$ cat src/rtl/gdp_pkg.sv
// rtl/gdp_pkg.sv - shared GDP numeric type, saturating subtract and score buffer states
package gdp_pkg;

    typedef logic signed [15:0] num;

    localparam num NUM_MIN = 16'sh8000;
    localparam num NUM_MAX = 16'sh7FFF;

    typedef enum logic [1:0] {
        ST_IDLE    = 2'd0,
        ST_COLLECT = 2'd1,
        ST_DRAIN   = 2'd2,
        ST_DONE    = 2'd3
    } sb_state_t;

    // a - b computed at 17 bits, then clamped back into the num range
    function automatic num num_sat_sub(input num a, input num b);
        logic signed [16:0] diff;
        diff = 17'(signed'({a[15], a})) - 17'(signed'({b[15], b}));
        if (diff < -17'sd32768) begin
            return NUM_MIN;
        end else if (diff > 17'sd32767) begin
            return NUM_MAX;
        end
        return num'(diff[15:0]);
    endfunction

endpackage

$ cat src/rtl/score_ram.sv
// rtl/score_ram.sv - simple dual-port score RAM with one-cycle registered read
module score_ram
    import gdp_pkg::*;
#(
    parameter int depth = 10,
    parameter int aw    = 4
) (
    input  logic          clk,
    input  logic          we,
    input  logic [aw-1:0] waddr,
    input  logic [15:0]   wdata,
    input  logic          re,
    input  logic [aw-1:0] raddr,
    output logic [15:0]   rdata
);

    num mem [0:depth-1];

    always_ff @(posedge clk) begin
        if (we) begin
            mem[waddr] <= wdata;
        end
        if (re) begin
            rdata <= mem[raddr];
        end
    end

endmodule

$ cat src/rtl/senone_score_buffer.sv
// rtl/senone_score_buffer.sv - captures a frame of senone scores, tracks the best, streams normalised scores
module senone_score_buffer
    import gdp_pkg::*;
#(
    parameter int n_senones = 10,
    parameter int idx_w     = 8
) (
    input  logic               clk,
    input  logic               reset,
    input  logic               score_ready,
    input  logic [idx_w-1:0]   senone_idx,
    input  logic signed [15:0] senone_score,
    input  logic               last_senone,
    output logic               busy,
    output logic signed [15:0] best_score,
    output logic [idx_w-1:0]   best_idx,
    output logic               out_valid,
    input  logic               out_ready,
    output logic [idx_w-1:0]   out_idx,
    output logic signed [15:0] out_score,
    output logic               frame_done,
    output logic               overrun
);

    localparam int aw = (n_senones > 1) ? $clog2(n_senones) : 1;
    localparam int cw = idx_w + 1;
    localparam logic [cw-1:0] n_count = cw'(n_senones);

    sb_state_t state, state_nxt;

    logic          score_ready_q;
    logic          cap;
    logic          collecting;
    logic          idx_ok;
    logic          cap_ok;
    logic [cw-1:0] rd_addr;
    logic          rd_all;
    logic          rd_en;
    logic [15:0]   ram_q;

    assign cap        = score_ready && !score_ready_q;
    assign collecting = (state == ST_IDLE) || (state == ST_COLLECT);
    assign idx_ok     = {1'b0, senone_idx} < n_count;
    assign cap_ok     = cap && collecting && idx_ok;
    assign rd_all     = (rd_addr == n_count);
    // Prefetch the next address whenever the output slot is empty or being drained
    assign rd_en      = (state == ST_DRAIN) && !rd_all && (!out_valid || out_ready);

    always_ff @(posedge clk or posedge reset) begin
        if (reset) begin
            state <= ST_IDLE;
        end else begin
            state <= state_nxt;
        end
    end

    always_comb begin
        state_nxt = state;
        case (state)
            ST_IDLE: begin
                if (cap_ok) begin
                    state_nxt = last_senone ? ST_DRAIN : ST_COLLECT;
                end
            end
            ST_COLLECT: begin
                if (cap_ok && last_senone) begin
                    state_nxt = ST_DRAIN;
                end
            end
            ST_DRAIN: begin
                if (out_valid && out_ready && rd_all) begin
                    state_nxt = ST_DONE;
                end
            end
            ST_DONE: begin
                state_nxt = ST_IDLE;
            end
            default: begin
                state_nxt = ST_IDLE;
            end
        endcase
    end

    always_comb begin
        busy       = (state != ST_IDLE);
        frame_done = (state == ST_DONE);
    end

    always_ff @(posedge clk or posedge reset) begin
        if (reset) begin
            score_ready_q <= 1'b0;
        end else begin
            score_ready_q <= score_ready;
        end
    end

    // First capture of a frame loads unconditionally; ties keep the earlier index
    always_ff @(posedge clk or posedge reset) begin
        if (reset) begin
            best_score <= '0;
            best_idx   <= '0;
        end else if (cap_ok && ((state == ST_IDLE) || (senone_score > best_score))) begin
            best_score <= senone_score;
            best_idx   <= senone_idx;
        end
    end

    always_ff @(posedge clk or posedge reset) begin
        if (reset) begin
            overrun <= 1'b0;
        end else if (cap && (!collecting || !idx_ok)) begin
            overrun <= 1'b1;
        end
    end

    always_ff @(posedge clk or posedge reset) begin
        if (reset) begin
            rd_addr <= '0;
        end else if (state != ST_DRAIN) begin
            rd_addr <= '0;
        end else if (rd_en) begin
            rd_addr <= rd_addr + 1'b1;
        end
    end

    always_ff @(posedge clk or posedge reset) begin
        if (reset) begin
            out_valid <= 1'b0;
            out_idx   <= '0;
        end else if (rd_en) begin
            out_valid <= 1'b1;
            out_idx   <= rd_addr[idx_w-1:0];
        end else if (out_ready) begin
            out_valid <= 1'b0;
        end
    end

    // RAM read data is held until the next prefetch, so the difference is stable while stalled
    assign out_score = out_valid ? num_sat_sub(num'(ram_q), best_score) : 16'sh0000;

    score_ram #(
        .depth (n_senones),
        .aw    (aw)
    ) u_score_ram (
        .clk   (clk),
        .we    (cap_ok),
        .waddr (senone_idx[aw-1:0]),
        .wdata (senone_score),
        .re    (rd_en),
        .raddr (rd_addr[aw-1:0]),
        .rdata (ram_q)
    );

endmodule

$ cat config.mk
export PLATFORM = ihp-sg13g2
export DESIGN_NAME = senone_score_buffer
export DESIGN_NICKNAME = d
export VERILOG_FILES = /design/src/rtl/gdp_pkg.sv /design/src/rtl/score_ram.sv /design/src/rtl/senone_score_buffer.sv
export SDC_FILE = /design/constraint.sdc
export NUM_CORES = 1
export LEC_CHECK = 0
export BUFFER_PORTS_ARGS = -buffer_cell sg13g2_buf_2
export CAP_MARGIN = 20
export CORE_ASPECT_RATIO = 0.75
export CORE_MARGIN = 20
export CORE_UTILIZATION = 55
export DETAILED_ROUTE_END_ITERATION = 8
export HOLD_SLACK_MARGIN = 0.02
export PLACE_DENSITY = 0.76
export SLEW_MARGIN = 40
export SYNTH_ARGS = -nofsm -noshare
export SYNTH_HDL_FRONTEND = slang
export SYNTH_SLANG_ARGS = --single-unit
$ cat constraint.sdc
create_clock -name clk -period 6.6 [get_ports clk]
set_clock_uncertainty 0.2 [all_clocks]
set_input_delay 1.32 -clock clk [delete_from_list [all_inputs] [get_ports clk]]
set_output_delay 1.32 -clock clk [all_outputs]
set_load 0.02 [all_outputs]
* After elaboration in Yosys (flattened, before gate mapping)
Memories as Yosys holds them, arrays and structs flattened. A register that Yosys moved wholly into a read port is not among the register bits.
Index checks and enable logic that the tools add are counted.
Widths: inputs -> output; s select.
** Operators by class
- Muxes and demuxes :: 17
- Add/sub/neg operators :: 2
- Magnitude comparators :: 4
- Reductions and logical operators :: 24
- Equal/unequal tests :: 8
** Operators by type and width (number)
- $mux 16 :: 4
- $mux 9 :: 2
- $gt 17x16->1 const B :: 1
- $lt 17x16->1 const B :: 1
- $sub 16x16->17 :: 1
- $gt 16x16->1 :: 1
- $logic_and 1x1->1 :: 10
- $add 9x1->9 const B :: 1
- $eq 9x4->1 const B :: 1
- $lt 8x4->1 const B :: 1
- $mux 2 :: 4
- $pmux 2 s4 :: 1
- $mux 1 :: 6
- $reduce_bool 2->1 :: 3
- $logic_not 1->1 :: 5
- $eq 2x2->1 const B :: 2
- $logic_or 1x1->1 :: 4
- $ne 2x1->1 const B :: 2
- $ne 2x2->1 const B :: 2
- $reduce_and 3->1 :: 1
- $eq 2x1->1 const B :: 1
- $logic_not 2->1 :: 1
** Storage, ports and cells
- Flip-flop bits (word level) :: 46
- Output and inout port bits :: 52
- Memory bits (writable) :: 160
- Memories kept :: 1
** Memories
- u_score_ram.mem :: words 10, bits a word 16, rd ports 1, clocked after Yosys merged registers in 1, wr ports 1, RTL line score_ram.sv:17 : num mem [0:depth-1];

* Logic depth before layout (Yosys ltp)
- Depth in word-level cells :: 7
- Gate-level depth with buffers :: 13

* Cells and area by module
Synthesis repeated with hierarchy kept, for this count alone.
** Second synthesis, totals
- Cells, all modules :: 1032
- Area total of the unflattened synthesis :: 20610.9 um^2
** Modules (own cells, without submodules)
- score_ram :: times used 1, cells an instance 681, area an instance 15136.9 um^2
- senone_score_buffer :: times used 1, cells an instance 351, area an instance 5474.0 um^2

* Least setup slack after synthesis
Ideal clock, no wire load.
- Path kind :: reg-to-output
- Start point :: register best_score[1]
- End point :: output port out_score[1]
- Buffers on the path :: 4
- Required time :: 5.080 ns
- Arrival time :: 1.663 ns
- Stages on the path, launching flop included :: 14
- Path slack :: 3.417 ns
- Path through :: dfrbpq_1 buf_8 nand2b_1 a21oi_2 a221oi_1 buf_4 o21ai_1 and4_1 buf_4 a21oi_1 nor4_2 buf_8 nand2_1 a21oi_1
** Between the ends
- Longest elaborated chain between the ends :: 6
- Elaborated cells on any way between the ends :: 8
** RTL lines
- start: declaration :: RTL line senone_score_buffer.sv:15 : output logic signed [15:0] best_score,
- start signal: assignment :: RTL line senone_score_buffer.sv:103 : best_score <= senone_score;
- $sub 16x16->17 * :: RTL line gdp_pkg.sv:19 : diff = 17'(signed'({a[15], a})) - 17'(signed'({b[15], b}));
- $gt 17x16->1 :: RTL line gdp_pkg.sv:22 : end else if (diff > 17'sd32767) begin
- $mux 1 :: RTL line gdp_pkg.sv:22
- $mux 1 :: RTL line gdp_pkg.sv:20 : if (diff < -17'sd32768) begin
- $mux 16 * :: RTL line gdp_pkg.sv:25 : return num'(diff[15:0]);
- $mux 16 * :: RTL line senone_score_buffer.sv:139 : assign out_score = out_valid ? num_sat_sub(num'(ram_q), best_score) : 16'sh0000;
- end: declaration :: RTL line senone_score_buffer.sv:20 : output logic signed [15:0] out_score,
Mark *: on every way between the ends. The rest lies on a longest branch, timed or not.

* Final worst setup path
- Start point :: register best_score[0]
- End point :: output port out_score[10]
The elaborated chain is that of the path after synthesis.

==> reports/metrics.csv <==
stage,metric,value,unit
setup_path,crit path kind,register to output port,
cells_and_area,layout cell share with drive strength beyond 1,10.7,%
power,VDD IR-drop max,6.51,mV
power,Clk pwr share,26.5,%
sta,fmax,242,MHz
synthesis,"Avg Cell Area, Syn",21.5,sq um
power,total net switching power,877,uW
floorplanning,Die Y,207,um
sta,count of final setup violators,0,
grt,antenna violations before repair,0,
sta,Final min period,4.13,ns
clock_tree,TritonCTS buffer count,33,
clock_tree,Clock Sinks,222,
route,vias per std cell,5.99,
setup_path,Worst R2R End,best_score[13],
clock_tree,CTS tree,built,
setup_path,FF-to-FF path depth,12,
cells_and_area,area added between synthesis and finish,15.4,%
sta,Final Cycle Share,62.6,%
grt,Total GRT Usage,8.40,%
setup_path,critical-path cell list,"nor2b_2, a21oi_2, a221oi_1, o21ai_1, and4_1, o21ai_1, nand3_1, nand2_2, buf_1, a21oi_2, buf_2",
synthesis,Yosys reg bits,222,
power,register share of total power,49.7,%
route,post-route ant nets,0,
setup_path,CP max FO,8,
route,final wirelength,35.2,mm
route,Initial DRC Count,240,
placement,Placed Cells,1198,
cells_and_area,Final nets,1262,
cells_and_area,Post-Layout Inst Area,23600,sq um
route,drt wl/cell,28.5,um
clock_tree,Skew-Pair Late Insertion Delay,0.30,ns
clock_tree,"Setup Fix Bufs, Post-CTS",0,
placement,detailed placement HPWL,27.0,mm
synthesis,Yosys cell types,36,
power,total power,3.93,mW
route,vias,7384,
cells_and_area,ANT cells,0,
setup_path,crit end category,output port,
sta,relative slew slack,74.6,%
clock_tree,CTS max path bufs,3,
floorplanning,core area,36100,sq um
floorplanning,die footprint,54400,sq um
setup_path,CP startpoint kind,register,
run,max-cap violation count,0,
setup_path,R2R setup slack,4.08,ns
power,Internal Pwr Total,3.05,mW
placement,GPL Wtd Cong,0.496,
floorplanning,Tapcells,0,
cells_and_area,fin util,65.4,%
grt,GRT overflow,0,
synthesis,total number of yosys warnings,1,
synthesis,Synth area leader,dfrbpq_1,
sta,setup TNS,0,ns
floorplanning,I/O pin cnt,81,
min_path,worst min-delay path class,register to register,
setup_path,Worst Setup SP,best_score[0],
floorplanning,number of cell rows,43,
status,status,"complete, no violations",
clock_tree,clock transition at the registers of the reported paths,0.03,ns
clock_tree,H-tree depth,2,
sta,max-fanout violation count,0,
placement,number of buffers added on ports,80,
synthesis,post-synth top area share,53.1,%
synthesis,"Primary FF master, synth",dfrbpq_1,
grt,largest net degree at the start of global routing,9,
setup_path,Crit-path slowest cell,a221oi_1,
sta,Final Max Tran Viols,0,
floorplanning,die width,263,um
synthesis,Netlist Area Pre-Place,20500,sq um
setup_path,worst setup path end,out_score[10],
power,Leak,921,nW
clock_tree,"Hold-fix buffers, CTS",0,
setup_path,FF-to-FF Start,best_score[10],
setup_path,Crit path largest cell delay,0.53,ns
cells_and_area,"commonest non-fill, non-tap cell in the layout",dfrbpq_1,
synthesis,part of the Yosys area used for sequential elements,53.1,%
setup_path,Worst EP required,5.08,ns
cells_and_area,most frequent cells in the layout,"dfrbpq_1 (222), mux2_1 (205), tiehi (176), buf_2 (80), buf_1 (79)",
power,Comb power frac,23.8,%
sta,hold violation total from the final report,0,
power,power density over the cells,166,nW/um^2
route,drt drc,0,
synthesis,post-synthesis cell count,954,
grt,vias in the first global route,7899,
setup_path,WP data arrival,2.61,ns
cells_and_area,fin cells,1232,
synthesis,Synth area leaders,"dfrbpq_1 (53%), mux2_1 (18%), mux4_1 (6.0%)",
placement,placed instance area,22200,sq um
power,sw frac,22.3,%
sta,Worst Tran Pin Value,0.636,ns
floorplanning,Initial Utilization,56.7,%
clock_tree,post-cts gate resize count,0,
clock_tree,CTS root buffer,buf_8,
sta,RSZ-0062 raised after global routing,no,
route,DRT Pass-1 Iters,4,
grt,first-pass GRT wire length,54.0,mm
## logic make-up after synthesis
group | after synthesis | synth area share [%]
multiplexers | 237 | 24.1
AND/OR/NAND/NOR | 232 | 10.1
flip-flops | 222 | 53.1
other | 1 | 0.0354
AO/OA/AOI/OAI | 118 | 5.74
buffers and inverters | 109 | 4.46
XOR/XNOR | 35 | 2.48
## synthesized netlist by cell type (5+ instances only)
cell type / number
xor2_1: 13
mux2_1: 205
nor2b_1: 24
a21oi_2: 11
buf_1: 62
nand2b_1: 54
buf_4: 6
o21ai_1: 58
and2_1: 5
a21oi_1: 37
dfrbpq_1: 222
nand4_1: 9
nand3b_1: 5
nor4_1: 7
nor2_1: 40
nand2_1: 51
mux4_1: 32
buf_2: 17
buf_8: 5
inv_1: 19
nand3_1: 15
a221oi_1: 5
xnor2_1: 22
## metal layers
metal | wire, um | GRT usage [%] | vias to the layer above
Metal1 | - | - | 3927
Metal2 | 18000 | 19.8 | 3366
Metal3 | 16700 | 14.4 | 91
Metal4 | 461 | 0 | 0
Metal5 | 0 | 0 | -
## worst max-delay path: cells and delay by family, from the launching register on
kind	cells	cell delay, ns
buffers and inverters	2	0.32
DFF	1	0.25
AOI/OAI and AO/OA	5	1.10
and+or+nand+nor	4	0.64
## metrics by stage
step / hold WS, ns / setup WS [ns]
after global placement: 0.0644 / 2.99
after detailed placement: 0.0673 / 2.83
after floorplan: 0.0622 / 3.42
after global routing: 0.0888 / 2.30
final: 0.0729 / 2.47
after CTS: 0.0754 / 2.49
## how the worst min path moves through the flow
stage | startpoint | end | depth (start not counted)
after floorplan | u_score_ram.mem[1][2] | u_score_ram.mem[1][2] | 2
after global placement | best_idx[5] | best_idx[5] | 1
after detailed placement | best_idx[6] | best_idx[6] | 1
after CTS | best_idx[6] | best_idx[6] | 1
after global routing | best_idx[6] | best_idx[6] | 1
final | best_idx[5] | best_idx[5] | 1
## power groups by stage
stage | Clock, mW | Sequential, mW | Combinational, mW
2_1_floorplan | 0 | 1.95 | 0.745
3_3_place_gp | 0 | 1.97 | 0.923
5_1_grt | 1.09 | 1.96 | 1.00
3_5_place_dp | 0 | 1.97 | 0.930
6_report | 1.04 | 1.95 | 0.934
4_1_cts | 1.05 | 1.95 | 0.933
## sequential cells by signal, summed over array words and instances, names as in the netlist
signal and count:
out_idx 8, rd_addr 9, state 2, best_idx 8
u_score_ram.mem 160, overrun 1, out_valid 1, u_score_ram.rdata 16
score_ready_q 1, best_score 16
## final cells by class
type | instances | area [sq um]
clock inverters | 1 | 7.26
clock buffers | 33 | 1390
repair buffers | 159 | 1300
fillers | 1706 | 12500
multi-input cells | 622 | 8680
inverters | 19 | 103
flip-flops and latches | 222 | 10900
tie cells | 176 | 1280
(Power assumes the default switching activity.)
